File: config.mk
export PLATFORM = asap7
export DESIGN_NAME = tc_pl_cap_gain_seq
export DESIGN_NICKNAME = d
export VERILOG_FILES = /design/src/rtl/tc_pl_cap_gain_pkg.sv /design/src/rtl/tc_pl_cap_gain_shift.sv /design/src/rtl/tc_pl_cap_gain_seq.sv
export SDC_FILE = /design/constraint.sdc
export NUM_CORES = 1
export LEC_CHECK = 0
export BUFFER_PORTS_ARGS = -buffer_cell BUFx2_ASAP7_75t_R
export CAP_MARGIN = 15
export CORE_MARGIN = 1.5
export CORE_UTILIZATION = 54
export CORNER = BC
export DETAILED_ROUTE_END_ITERATION = 10
export GPL_TIMING_DRIVEN = 0
export HOLD_SLACK_MARGIN = 5.0
export PLACE_DENSITY_LB_ADDON = 0.1
export RECOVER_POWER = 25
export SYNTH_ARGS = -nofsm -noshare
export SYNTH_HDL_FRONTEND = slang
export SYNTH_HIERARCHICAL = 1
export SYNTH_MINIMUM_KEEP_SIZE = 0
export SYNTH_SLANG_ARGS = --single-unit
File: constraint.sdc
# times in ps, capacitances in fF
create_clock -name clk -period 540 [get_ports clk]
set_input_delay 27 -clock clk [delete_from_list [all_inputs] [get_ports clk]]
set_output_delay 27 -clock clk [all_outputs]
set_load 1 [all_outputs]
File: src/rtl/tc_pl_cap_gain_pkg.sv
// Shared types and helpers for the sequenced capture-channel gain controller.
package tc_pl_cap_gain_pkg;

  typedef enum logic [2:0] {
    ST_IDLE,
    ST_RELAY,
    ST_SETTLE,
    ST_DACA,
    ST_DACB,
    ST_LMH,
    ST_DONE
  } gain_state_t;

  // Upper bounds for the generic table-slicing helper.
  localparam int unsigned TBL_MAX = 1024;
  localparam int unsigned ENT_MAX = 64;

  function automatic int unsigned clog2(input int unsigned n);
    int unsigned r;
    r = 0;
    while ((32'd1 << r) < n) r++;
    return r;
  endfunction

  // clk cycles from CSN fall to the end of the trailing CSN-high gap.
  function automatic int unsigned frame_cyc(input int unsigned w, input int unsigned div);
    return (2 * w + 2) * div;
  endfunction

  function automatic logic [ENT_MAX-1:0] entry_slice(input logic [TBL_MAX-1:0] tbl,
                                                     input int unsigned idx,
                                                     input int unsigned w);
    logic [TBL_MAX-1:0] sh;
    sh = tbl >> (idx * w);
    return sh[ENT_MAX-1:0] & ((ENT_MAX'(1) << w) - ENT_MAX'(1));
  endfunction

endpackage

File: src/rtl/tc_pl_cap_gain_shift.sv
// Generic MSB-first serializer: SCK idles low, SDI changes on falling edges,
// frame = setup half, 2*len SCK halves, one CSN-high gap half.
module tc_pl_cap_gain_shift
  import tc_pl_cap_gain_pkg::*;
#(
  parameter int unsigned W_MAX   = 32,
  parameter int unsigned SCK_DIV = 4,
  parameter int unsigned LEN_W   = clog2(W_MAX + 1)
) (
  input  logic             clk,
  input  logic             rst,
  input  logic             start,
  input  logic [LEN_W-1:0] len,
  input  logic [W_MAX-1:0] data,
  output logic             done,
  output logic             sck,
  output logic             csn,
  output logic             sdi
);

  localparam int unsigned DIV_W = clog2(SCK_DIV);
  localparam int unsigned HC_W  = LEN_W + 1;

  logic             active;
  logic [DIV_W-1:0] div;
  logic [HC_W-1:0]  half;
  logic [HC_W-1:0]  nxt_half;
  logic [HC_W-1:0]  last_half;
  logic [LEN_W-1:0] len_q;
  logic [W_MAX-1:0] sr;
  logic [W_MAX-1:0] aligned;
  logic             div_end;

  assign aligned   = data << (W_MAX - 32'(len));
  assign div_end   = active && (div == DIV_W'(SCK_DIV - 1));
  assign last_half = {len_q, 1'b0} + HC_W'(1);
  assign nxt_half  = half + HC_W'(1);
  // Combinational so the next frame can start on the same edge.
  assign done      = div_end && (half == last_half);

  always_ff @(posedge clk or negedge rst) begin
    if (!rst) begin
      active <= 1'b0;
      div    <= '0;
      half   <= '0;
      len_q  <= '0;
      sr     <= '0;
      sck    <= 1'b0;
      csn    <= 1'b1;
      sdi    <= 1'b0;
    end else if (start) begin
      active <= 1'b1;
      div    <= '0;
      half   <= '0;
      len_q  <= len;
      sr     <= aligned;
      sck    <= 1'b0;
      csn    <= 1'b0;
      sdi    <= aligned[W_MAX-1];
    end else if (div_end) begin
      div <= '0;
      if (half == last_half) begin
        active <= 1'b0;
      end else begin
        half <= nxt_half;
        if (nxt_half == last_half) begin
          csn <= 1'b1;
          sck <= 1'b0;
          sdi <= 1'b0;
        end else if (nxt_half[0]) begin
          sck <= 1'b1;
        end else begin
          sck <= 1'b0;
          sdi <= sr[W_MAX-2];
          sr  <= {sr[W_MAX-2:0], 1'b0};
        end
      end
    end else if (active) begin
      div <= div + DIV_W'(1);
    end
  end

endmodule

File: src/rtl/tc_pl_cap_gain_seq.sv
// Sequenced gain controller: relays, settle delay, DAC A/B and FDA frames.
// gain_en to gain_cmpt latency is 3 + del + 2*FRAME(DAC_W) + FRAME(LMH_W) (DONE registers completion).
module tc_pl_cap_gain_seq
  import tc_pl_cap_gain_pkg::*;
#(
  parameter int unsigned GAIN_NUM = 8,
  parameter int unsigned GAIN_W   = 4,
  parameter int unsigned DAC_W    = 32,
  parameter int unsigned LMH_W    = 16,
  parameter int unsigned RELAY_W  = 4,
  parameter int unsigned DEL_W    = 32,
  parameter int unsigned SCK_DIV  = 4
) (
  input  logic                        clk,
  input  logic                        rst,
  input  logic [GAIN_W-1:0]           gain_value,
  input  logic                        gain_en,
  input  logic                        gain_force,
  input  logic [DEL_W-1:0]            cap_gain_del,
  input  logic [GAIN_NUM*DAC_W-1:0]   gain_dacA_tbl,
  input  logic [GAIN_NUM*DAC_W-1:0]   gain_dacB_tbl,
  input  logic [GAIN_NUM*LMH_W-1:0]   gain_lmh_tbl,
  input  logic [GAIN_NUM*RELAY_W-1:0] gain_relay_tbl,
  output logic                        gain_busy,
  output logic                        gain_cmpt,
  output logic                        gain_err,
  output logic [GAIN_W-1:0]           gain_cur,
  output logic                        gain_cur_vld,
  output logic [RELAY_W-1:0]          relay_out,
  output logic                        DAC_SCK,
  output logic                        DAC_CSN,
  output logic                        DAC_SDI,
  output logic                        FDA_SCK,
  output logic                        FDA_CSN,
  output logic                        FDA_SDI
);

  localparam int unsigned SH_W  = (DAC_W > LMH_W) ? DAC_W : LMH_W;
  localparam int unsigned LEN_W = clog2(SH_W + 1);

  gain_state_t       state, state_n;
  logic [GAIN_W-1:0] idx_q;
  logic [DAC_W-1:0]  dac_a_q, dac_b_q;
  logic [LMH_W-1:0]  lmh_q;
  logic [DEL_W-1:0]  del_q, cnt;
  logic              sh_start, sh_done, sh_sck, sh_csn, sh_sdi;
  logic [LEN_W-1:0]  sh_len;
  logic [SH_W-1:0]   sh_data;
  logic              in_range, same_gain, accept, dac_sel, fda_sel;

  assign in_range  = 32'(gain_value) < GAIN_NUM;
  assign same_gain = gain_cur_vld && (gain_value == gain_cur) && !gain_force;
  assign accept    = gain_en && (state == ST_IDLE) && in_range && !same_gain;

  always_comb begin
    state_n  = state;
    sh_start = 1'b0;
    sh_len   = LEN_W'(DAC_W);
    sh_data  = SH_W'(dac_a_q);
    case (state)
      ST_IDLE:   if (accept) state_n = ST_RELAY;
      ST_RELAY: begin
        if (del_q == '0) begin
          state_n  = ST_DACA;
          sh_start = 1'b1;
        end else begin
          state_n = ST_SETTLE;
        end
      end
      ST_SETTLE: begin
        if (cnt == del_q - DEL_W'(1)) begin
          state_n  = ST_DACA;
          sh_start = 1'b1;
        end
      end
      ST_DACA: begin
        if (sh_done) begin
          state_n  = ST_DACB;
          sh_start = 1'b1;
          sh_data  = SH_W'(dac_b_q);
        end
      end
      ST_DACB: begin
        if (sh_done) begin
          state_n  = ST_LMH;
          sh_start = 1'b1;
          sh_len   = LEN_W'(LMH_W);
          sh_data  = SH_W'(lmh_q);
        end
      end
      ST_LMH:    if (sh_done) state_n = ST_DONE;
      ST_DONE:   state_n = ST_IDLE;
      default:   state_n = ST_IDLE;
    endcase
  end

  always_ff @(posedge clk or negedge rst) begin
    if (!rst) begin
      state        <= ST_IDLE;
      idx_q        <= '0;
      dac_a_q      <= '0;
      dac_b_q      <= '0;
      lmh_q        <= '0;
      del_q        <= '0;
      cnt          <= '0;
      relay_out    <= '0;
      gain_cur     <= '0;
      gain_cur_vld <= 1'b0;
      gain_busy    <= 1'b0;
      gain_cmpt    <= 1'b0;
      gain_err     <= 1'b0;
    end else begin
      state     <= state_n;
      gain_cmpt <= 1'b0;
      gain_err  <= 1'b0;
      if (gain_en) begin
        if (state != ST_IDLE || !in_range) begin
          gain_err <= 1'b1;
        end else if (same_gain) begin
          gain_cmpt <= 1'b1;
        end else begin
          idx_q     <= gain_value;
          dac_a_q   <= DAC_W'(entry_slice(TBL_MAX'(gain_dacA_tbl), 32'(gain_value), DAC_W));
          dac_b_q   <= DAC_W'(entry_slice(TBL_MAX'(gain_dacB_tbl), 32'(gain_value), DAC_W));
          lmh_q     <= LMH_W'(entry_slice(TBL_MAX'(gain_lmh_tbl), 32'(gain_value), LMH_W));
          relay_out <= RELAY_W'(entry_slice(TBL_MAX'(gain_relay_tbl), 32'(gain_value), RELAY_W));
          del_q     <= cap_gain_del;
          gain_busy <= 1'b1;
        end
      end
      cnt <= (state == ST_SETTLE) ? cnt + DEL_W'(1) : '0;
      if (state == ST_DONE) begin
        gain_cmpt    <= 1'b1;
        gain_busy    <= 1'b0;
        gain_cur     <= idx_q;
        gain_cur_vld <= 1'b1;
      end
    end
  end

  tc_pl_cap_gain_shift #(
    .W_MAX   (SH_W),
    .SCK_DIV (SCK_DIV),
    .LEN_W   (LEN_W)
  ) u_shift (
    .clk   (clk),
    .rst   (rst),
    .start (sh_start),
    .len   (sh_len),
    .data  (sh_data),
    .done  (sh_done),
    .sck   (sh_sck),
    .csn   (sh_csn),
    .sdi   (sh_sdi)
  );

  assign dac_sel = (state == ST_DACA) || (state == ST_DACB);
  assign fda_sel = (state == ST_LMH);

  assign DAC_SCK = dac_sel & sh_sck;
  assign DAC_CSN = dac_sel ? sh_csn : 1'b1;
  assign DAC_SDI = dac_sel & sh_sdi;
  assign FDA_SCK = fda_sel & sh_sck;
  assign FDA_CSN = fda_sel ? sh_csn : 1'b1;
  assign FDA_SDI = fda_sel & sh_sdi;

endmodule

==> run summary, run 1 <==
Post-CTS Setup Inserts: 0
M2 WL: 3.52 mm
Final #Nets: 4495
Unrepaired setup endpoints after global routing: no
#FFs+latches synth: 213
I/O pin total: 730
Main synth FF type: DFFASRHQNx1
Total Routing Usage GR: 0.208
Synthesized area: 308 µm²
GPL Wtd Cong: 0.692
Drt wl/cell: 3.33 µm
Post-CTS Hold Fix Bufs: 100
CP Buf/Inv Count: 4
ANT cells: 0
Leakage: 0.246 µW
Endpoints failing setup: 0
VDD IR-drop max: 0.00264 V
Measured slew at the worst slew-check pin: 286 ps
Number of buffers created by CTS: 13
Longest Clk Path Bufs: 3
Grt total ovfl: 0
Crit path kind: register to register
Critical path's top delay family: simple AND/OR/NAND/NOR gates
H-tree lvl count: 1
Min Tclk post-route: 484 ps
M4 WL: 2.53 mm
Vias in the first global route: 29000
Crit path depth: 16
Pre-CTS setup slack: 73.2 ps
Crit path capture type: register
Vias: 32800
Crit-path max FO: 10
# fillers: 3160
Final WL: 13.2 mm
Site Rows: 87
Design area: 388 µm²
Die X: 26.9 µm
Buffers on Ports: 727
Slew HR: 0.107
Mapped Avg Cell Area: 0.113 µm²
Clock skew: 7.11 ps
Cell count after synthesis: 2716
Detailed Route Iter0 Violations: 952
Outcome: finished clean
Crit-path cells: AND5x1 -> BUFx2 -> AND4x1 -> AND3x1 -> XNOR2x2 -> OR4x1 -> OR5x1 -> NOR2x1 -> AO21x1 -> BUFx2 -> INVx1 -> OR5x1 -> BUFx3 -> OR4x1 -> OA211x2 -> AOI22x1
Crit path largest cell delay: 58 ps
Post-synth ARST share: 1.00
Post-cts gate resize count: 0
TritonCTS clock tree: done
Setup WS post-layout: 56.1 ps
Worst-Skew Late Latency: 63 ps
Synth cell types: 46
Global-route wire length before repair: 18.3 mm
Max-slew violations: 0
Initial Util: 0.550
Root buffer cell: BUFx8
Largest net degree at the start of global routing: 71
Final hold violations: 0
Sink Count: 213
R2R setup slack: 56 ps
Chip Height: 26.9 µm
Seq/Total Area, Yosys: 0.262
Fmax: 2.07 GHz
Worst setup SP type: register
CP endpoint: u_shift/sr[17]
Fin crit share: 0.896
CP max stage cell: DFFASRHQNx1
Antenna-violating nets left: 0
Core area: 559 µm²
Die area: 722 µm²
Worst-path clk slew: 18 ps
R2R depth: 16
RR Startpoint: del_q[3]
R2R Path End: u_shift/sr[17]
Sum Neg Setup Slack: 0 ps
Via-per-instance ratio: 8.27
Worst hold path type: input pin to async pin
Area delta synth->final: 26.2%
Synth warn: 33
DP HPWL: 11.2 mm
CP startpoint: del_q[3]
Max_cap viols: 0
Placed cell area: 376 µm²
Required @ worst endpoint: 584 ps
Drt pass-1 iters: 5
CP arrival: 528 ps
DR WL M3: 5.88 mm
Layout cell share with drive strength beyond 1: 0.449
Pwr dens: 3660 nW/µm²
Drt drc: 0
-- where the power goes --
part           switching, µW  internal, µW
Combinational            258           263
Clock                    220           228
Sequential             0.385           449
-- Yosys cell counts (6+ instances only) --
| cell type | n | share of area |
|---|---|---|
| OR3x1 | 226 | 0.064 |
| NAND2x1 | 419 | 0.12 |
| OR2x2 | 31 | 0.0088 |
| NOR3x1 | 6 | 0.0031 |
| XNOR2x2 | 37 | 0.019 |
| INVx1 | 447 | 0.064 |
| AOI211x1 | 9 | 0.0051 |
| AND3x1 | 146 | 0.042 |
| AO221x1 | 7 | 0.0033 |
| AND2x2 | 31 | 0.0088 |
| OAI22x1 | 19 | 0.0090 |
| XOR2x2 | 23 | 0.012 |
| OA222x2 | 16 | 0.0091 |
| OA31x2 | 11 | 0.0078 |
| AND4x1 | 20 | 0.0066 |
| OR4x1 | 37 | 0.012 |
| OA21x2 | 47 | 0.016 |
| DFFASRHQNx1 | 213 | 0.26 |
| NOR2x1 | 53 | 0.015 |
| AND5x1 | 9 | 0.0034 |
| OA211x2 | 405 | 0.15 |
| OR5x1 | 13 | 0.0049 |
| BUFx3 | 9 | 0.0026 |
| OAI21x1 | 12 | 0.0045 |
| AO21x1 | 83 | 0.024 |
| AOI22x1 | 17 | 0.0081 |
| BUFx2 | 218 | 0.052 |
| AOI21x1 | 115 | 0.044 |
-- cell type report --
class | count | area, µm² | area share
Buffer | 232 | 17.4 | 0.0447
Clock buffer | 16 | 4.27 | 0.0110
Clock inverter | 5 | 0.656 | 0.00169
Inverter | 447 | 19.6 | 0.0504
Multi-Input combinational cell | 1821 | 190 | 0.489
Sequential cell | 213 | 80.7 | 0.208
Tap cell | 174 | 5.07 | 0.0131
Tie cell | 225 | 9.84 | 0.0254
Timing Repair Buffer | 830 | 60.8 | 0.157
-- cell families after synthesis --
| group | share of synthesized area |
|---|---|
| DFF | 0.262 |
| buffers and inverters | 0.120 |
| and+or+nand+nor | 0.291 |
| AOI/OAI and AO/OA | 0.295 |
| other | 0.000426 |
| xor gates and xnor gates | 0.0318 |
-- worst reg2reg max path, stage by stage, from the launching register on --
cell and delay (ps):
DFFASRHQNx1 58, AND5x1 41, BUFx2 29, AND4x1 39, AND3x1 28, XNOR2x2 28
OR4x1 27, OR5x1 34, NOR2x1 11, AO21x1 14, BUFx2 21, INVx1 20
OR5x1 30, BUFx3 19, OR4x1 27, OA211x2 29, AOI22x1 10
-- metal layers --
metal,vias to the layer above,share of wire,GRT usage
M5,19,0.095,0.113
M4,810,0.19,0.108
M7,-,0.00091,0.00169
M1,11300,-,-
M6,5,0.0011,0.0000847
M2,16700,0.27,0.405
M3,3972,0.44,0.401
-- sequential cells by signal, summed over array words and instances (netlist names) --
name            count
cnt                32
dac_a_q            32
dac_b_q            32
del_q              32
gain_busy           1
gain_cmpt           1
gain_cur            4
gain_cur_vld        1
gain_err            1
idx_q               4
lmh_q              16
relay_out           4
state               3
u_shift/active      1
u_shift/csn         1
u_shift/div         2
u_shift/half        7
u_shift/len_q       6
u_shift/sck         1
u_shift/sdi         1
u_shift/sr         31
-- placed cells by master (no fill, tap or decap), types with 31 or more instances in the layout --
master | netlist | routed
AOI21x1 | 115 | 115
OR3x1 | 226 | 226
DFFASRHQNx1 | 213 | 213
OA211x2 | 405 | 405
TIEHIx1 | 2 | 213
XNOR2x2 | 37 | 37
NOR2x1 | 53 | 53
AND3x1 | 146 | 146
BUFx2 | 218 | 1047
OR4x1 | 37 | 37
OA21x2 | 47 | 47
INVx1 | 447 | 447
OR2x2 | 31 | 31
NAND2x1 | 419 | 419
AND2x2 | 31 | 31
AO21x1 | 83 | 83
-- how the worst min path moves through the flow --
stage                              start              end  depth (start not counted)
final                                rst  u_shift/half[2]                          4
after floorplan                      rst      u_shift/csn                          0
after global routing                 rst  u_shift/half[3]                          4
after detailed placement             rst  u_shift/half[3]                          1
after global placement    u_shift/sr[18]   u_shift/sr[18]                          1
after CTS                            rst   u_shift/sr[14]                          4
-- metrics by stage --
step | utilization | cells | total power (µW) | hold slack (ps)
6_report | 0.694 | 3963 | 1420 | 3.03
5_1_grt | 0.694 | 3963 | 1440 | 6.94
4_1_cts | 0.695 | 3963 | 1400 | 5.61
3_5_place_dp | 0.673 | 3842 | 952 | 36.8
3_3_place_gp | 0.671 | 3839 | 953 | 37.6
2_1_floorplan | - | 2938 | 763 | 1.21
Power figures use the tool's default switching activity.
==> run 2, diff against run 1 <==
--- a/config.mk
+++ b/config.mk
@@ -5,11 +5,13 @@
 export SDC_FILE = /design/constraint.sdc
 export NUM_CORES = 1
 export LEC_CHECK = 0
-export BUFFER_PORTS_ARGS = -buffer_cell BUFx2_ASAP7_75t_R
+export BUFFER_PORTS_ARGS = -buffer_cell BUFx3_ASAP7_75t_R
 export CAP_MARGIN = 15
 export CORE_MARGIN = 1.5
 export CORE_UTILIZATION = 54
 export CORNER = BC
+export CTS_BUF_LIST = BUFx16f_ASAP7_75t_R
+export CTS_CLUSTER_DIAMETER = 5
 export DETAILED_ROUTE_END_ITERATION = 10
 export GPL_TIMING_DRIVEN = 0
 export HOLD_SLACK_MARGIN = 5.0
==> run 2 against run 1 <==
The run now ends with max-slew violations unresolved. Sequential share of layout area fell by 0.99 points. Cell count increased by 0.76%. Sequential cell count stayed put. Clock-buffer cell count is 15 higher. Sequential power barely moved. Wire length is 1.2% higher. Register-to-register slack about the same. Final area increased by 5.0%. Global-route usage increased by 0.25 points.
==> run summary, run 2 (same netlist as run 1, synthesis figures left out) <==
Outcome: finished, violations left
Violated checks: max-slew violations
Worst-Skew Late Latency: 64 ps
Vias in the first global route: 29200
Fmax: 2.07 GHz
Longest Clk Path Bufs: 3
Measured slew at the worst slew-check pin: 327 ps
Final #Nets: 4508
R2R Path End: u_shift/sr[17]
Number of buffers created by CTS: 30
CP max stage cell: DFFASRHQNx1
Drt wl/cell: 3.35 µm
DR WL M3: 5.94 mm
Most frequent cells in the layout: BUFx3, INVx1, NAND2x1
Antenna-violating nets left: 0
Post-cts gate resize count: 0
ANT cells: 0
I/O pin total: 730
Crit path capture type: register
Total Routing Usage GR: 0.210
Min Tclk post-route: 483 ps
Crit-path max FO: 10
Detailed Route Iter0 Violations: 1026
Crit path kind: register to register
Drt drc: 0
Initial Util: 0.550
Die area: 722 µm²
Crit-path cells: AND5x1 -> BUFx2 -> AND4x1 -> AND3x1 -> XNOR2x2 -> OR4x1 -> OR5x1 -> NOR2x1 -> AO21x1 -> BUFx2 -> INVx1 -> OR5x1 -> BUFx3 -> OR4x1 -> OA211x2 -> AOI22x1
Global-route wire length before repair: 18.5 mm
Endpoints failing setup: 0
Final hold violations: 0
Sum Neg Setup Slack: 0 ps
Area delta synth->final: 32.5%
Unrepaired setup endpoints after global routing: no
Worst hold path type: input pin to register
CP arrival: 523 ps
Commonest non-fill, non-tap cell in the layout: BUFx3
Grt total ovfl: 0
Buffers on Ports: 727
Crit path largest cell delay: 56 ps
Layout cell share with drive strength beyond 1: 0.453
DP HPWL: 11.3 mm
Fin crit share: 0.894
VDD IR-drop max: 0.00381 V
DR top layer: M6
Sink Count: 213
Final WL: 13.4 mm
CP endpoint: u_shift/sr[17]
Final core occ: 0.729
RR Startpoint: del_q[3]
Worst setup SP type: register
Slew HR: -0.0224
Clock skew: 10.2 ps
Largest net degree at the start of global routing: 70
Root buffer cell: BUFx16f
GPL Wtd Cong: 0.690
Required @ worst endpoint: 580 ps
Via-per-instance ratio: 8.24
Vias: 32900
Max_cap viols: 0
M2 WL: 3.41 mm
Pwr dens: 4690 nW/µm²
Worst-path clk slew: 9 ps
Die X: 26.9 µm
R2R depth: 16
Drt pass-1 iters: 5
Max-slew violations: 16
TritonCTS clock tree: done
H-tree lvl count: 1
R2R setup slack: 57 ps
M4 WL: 2.67 mm
CP startpoint: del_q[3]
Core area: 559 µm²
Chip Height: 26.9 µm
# fillers: 3051
Leakage: 0.268 µW
Site Rows: 87
==> run 2: cell count changes in the layout (fill, tap and decap cells not counted), sizes merged <==
cell | previous run | this run
BUF | 1078 | 1089
CKINVDC | 1 | 9
INV | 451 | 462
==> run 2: worst min path at each step <==
stage | startpoint | to | slack (ps) | depth (start not counted)
floorplan | rst | u_shift/csn | 1 | 0
global placement | u_shift/sr[0] | u_shift/sr[0] | 38 | 1
detailed placement | rst | u_shift/half[3] | 36 | 1
CTS | cap_gain_del[18] | del_q[18] | 5 | 4
global route | cap_gain_del[31] | del_q[31] | 5 | 4
finish | cap_gain_del[14] | del_q[14] | 8 | 4
==> run 2: layout make-up <==
class                           instances  area, µm²  share of cell area
Buffer                                232       17.4              0.0426
Clock buffer                           31       9.94              0.0244
Clock inverter                         24       4.17              0.0102
Inverter                              447       19.6              0.0480
Multi-Input combinational cell       1821        190               0.466
Sequential cell                       213       80.7               0.198
Tap cell                              174       5.07              0.0124
Tie cell                              225       9.84              0.0241
Timing Repair Buffer                  826       71.1               0.174
==> run 2: metal layers <==
layer	global-route usage	up-vias
M3	0.404	3902
M4	0.120	783
M1	-	11300
M2	0.397	16900
M6	0	0
M5	0.121	24
M7	0	-
==> run 2: what timing repair did <==
action                                  CTS  global route
hold buffers                             91             5
setup buffers                             0             0
endpoints found under the setup margin    0             0
endpoints found under the hold margin    54             5
==> run 2: stage by stage <==
step           std cells  instance area, µm²  total power (µW)  worst slack, ps  hold WS [ps]
6_report            3993                 408              1910             57.1          7.88
2_1_floorplan       2938                 317               763              110          1.21
3_5_place_dp        3842                 387               992             74.1          35.9
3_3_place_gp        3839                 386               990             75.5          37.6
5_1_grt             3993                 408              1940             49.3          5.14
4_1_cts             3988                 408              1890             63.7          5.00
==> run 2: critical path, delay by kind of cell, from the launching register on <==
kind / cells / cell delay (ps)
flops: 1 / 56
xor+xnor: 1 / 28
buf+inv: 4 / 86
compound gates: 3 / 53
simple gates: 8 / 231
==> run 2: power by group <==
group          internal (µW)  switching (µW)
Clock                    554             343
Sequential               453           0.402
Combinational            304             258
Total                   1310             601
==> run 3, diff against run 2 <==
--- a/config.mk
+++ b/config.mk
@@ -8,7 +8,7 @@
 export BUFFER_PORTS_ARGS = -buffer_cell BUFx3_ASAP7_75t_R
 export CAP_MARGIN = 15
 export CORE_MARGIN = 1.5
-export CORE_UTILIZATION = 54
+export CORE_UTILIZATION = 53
 export CORNER = BC
 export CTS_BUF_LIST = BUFx16f_ASAP7_75t_R
 export CTS_CLUSTER_DIAMETER = 5
@@ -19,6 +19,4 @@
 export RECOVER_POWER = 25
 export SYNTH_ARGS = -nofsm -noshare
 export SYNTH_HDL_FRONTEND = slang
-export SYNTH_HIERARCHICAL = 1
-export SYNTH_MINIMUM_KEEP_SIZE = 0
 export SYNTH_SLANG_ARGS = --single-unit
==> run 3 against run 2 <==
The flow now finishes without violations. Combinational power decreased by 16%. Global-route usage decreased by 1.8 points. Utilization up 0.33 points. Largest power group unchanged.
==> run summary, run 3 <==
Synth cell types: 36
Drt pass-1 iters: 4
Post-CTS Setup Inserts: 0
R2R depth: 9
Drt wl/cell: 3.04 µm
Outcome: finished clean
Buffers on Ports: 726
Pwr dens: 4800 nW/µm²
Final WL: 10.9 mm
Worst hold path type: input pin to async pin
Pre-CTS setup slack: 163 ps
I/O pin total: 730
ANT cells: 0
Internal power: 1210 µW
Chip Height: 25.6 µm
Combinational power share: 0.265
Crit path kind: register to register
Fmax: 2.61 GHz
Final #Nets: 4128
Root buffer cell: BUFx16f
#FFs+latches synth: 209
Clock skew: 7.08 ps
Unrepaired setup endpoints after global routing: no
Required @ worst endpoint: 584 ps
Main synth FF type: DFFASRHQNx1
Fin crit share: 0.710
Final hold violations: 0
Min Tclk post-route: 383 ps
Drt drc: 0
CP arrival: 428 ps
VDD IR-drop max: 0.00377 V
DP HPWL: 9.08 mm
Top cell type's share of synthesized area: 0.293
Die X: 25.6 µm
Leakage: 0.238 µW
RR Startpoint: cnt[1]
Initial Util: 0.535
Largest net degree at the start of global routing: 79
Total Routing Usage GR: 0.193
Top post-synthesis cells by area: DFFASRHQNx1, OA211x2, NAND2x1
Worst-path clk slew: 10 ps
Synth area leader: DFFASRHQNx1
Worst-Skew Late Latency: 62 ps
Clock power frac: 0.495
Sw frac: 0.318
Mapped Avg Cell Area: 0.115 µm²
Detailed Route Iter0 Violations: 702
Sum Neg Setup Slack: 0 ps
Via-per-instance ratio: 7.69
Number of buffers created by CTS: 28
Longest Clk Path Bufs: 3
Sequential group share of total power: 0.240
GPL Wtd Cong: 0.660
Global-route wire length before repair: 15.2 mm
R2R setup slack: 157 ps
Core area: 505 µm²
Antenna-violating nets left: 0
Sw Pwr: 564 µW
Commonest non-fill, non-tap cell in the layout: BUFx3
Grt total ovfl: 0
Measured slew at the worst slew-check pin: 292 ps
Max-slew violations: 0
Sink Count: 209
Synth warn: 1
Post-synth top cells: NAND2x1, INVx1, OA211x2
Synthesized area: 270 µm²
Seq/Total Area, Yosys: 0.293
Endpoints failing setup: 0
Post-synth ARST share: 1.00
H-tree lvl count: 1
Area delta synth->final: 36.8%
# fillers: 2723
Vias: 27700
Most frequent cells in the layout: BUFx3, NAND2x1, INVx1
Max_cap viols: 0
Site Rows: 83
Final core occ: 0.732
Crit-path max FO: 7
Worst setup SP type: register
TritonCTS clock tree: done
Cell count after synthesis: 2348
Layout cell share with drive strength beyond 1: 0.470
Vias in the first global route: 25500
Die area: 654 µm²
Crit path capture type: register
Setup WS post-layout: 157 ps
Most common cell in the netlist: NAND2x1
R2R Path End: cnt[31]
Slew HR: 0.0865
run 3: cell types whose count changed in the layout (fill, tap and decap cells not counted), moves of 12 or more:
cell	change
OA211x2	-36
BUFx2	-26
AOI22x1	-17
OA21x2	-33
OR4x1	-32
OA22x2	+17
OA222x2	-15
OR3x1	-30
AND2x2	+17
OAI22x1	-19
INVx1	-68
NAND2x1	-38
TIELOx1	-12
run 3: layout make-up:
cell class,instances,area (µm²),share of cell area
inverter,380,16.6,0.0450
clock buffer,28,8.98,0.0243
multi-input combinational,1564,160,0.432
clock inverter,24,5.47,0.0148
buffer,194,14.4,0.0391
sequential,209,79.2,0.214
timing repair buffer,830,71.1,0.192
tap,166,4.84,0.0131
tie,209,9.14,0.0247
run 3: worst max path at each step:
stage | startpoint | end | slack, ps | cells past startpoint
floorplan | cnt[1] | cnt[31] | 182 | 9
global placement | cnt[1] | cnt[31] | 169 | 9
detailed placement | cnt[1] | cnt[31] | 163 | 9
CTS | cnt[1] | cnt[31] | 161 | 9
global route | cnt[1] | cnt[31] | 151 | 9
finish | cnt[1] | cnt[31] | 157 | 9
run 3: metrics by stage:
stage	hold slack [ps]	power, µW	instance area (µm²)	std cells
final	10.8	1770	369	3604
after global routing	8.18	1800	369	3604
after CTS	5.47	1760	370	3604
after detailed placement	39.3	884	348	3450
after global placement	39.0	883	347	3448
after floorplan	1.21	668	279	2556
run 3: cell families after synthesis:
kind of cell           share of synthesized area
flip-flops                                 0.293
buffers and inverters                      0.115
AND/OR/NAND/NOR                            0.292
other                                   0.000162
AO/OA/AOI/OAI                              0.263
XOR/XNOR                                  0.0362
run 3: worst max-delay path: stages (launching register included):
cell         delay [ps]
DFFASRHQNx1          59
OR5x1                51
OR5x2                52
OR3x2                37
OR4x1                39
OR3x1                32
OR3x1                31
OR3x1                26
XOR2x2               26
AND2x4               13
run 3: power by group through the flow:
stage / combinational [µW] / sequential, µW / clock [µW]
after floorplan: 235 / 433 / 0
after global placement: 447 / 437 / 0
after detailed placement: 452 / 433 / 0
after CTS: 464 / 424 / 873
after global routing: 483 / 425 / 895
final: 470 / 425 / 877
run 3: metal layers:
| metal | vias up | wire length (µm) | track usage |
|---|---|---|---|
| M3 | 2927 | 4900 | 0.371 |
| M7 | - | 0 | 0 |
| M5 | 24 | 1080 | 0.108 |
| M2 | 14200 | 2900 | 0.361 |
| M1 | 9874 | - | - |
| M4 | 646 | 2010 | 0.113 |
| M6 | 10 | 41 | 0.00653 |
run 3: timing repair:
action / CTS / global route
resized for setup: 0 / 0
hold buffers: 102 / 0
hold endpoints to repair: 91 / 0
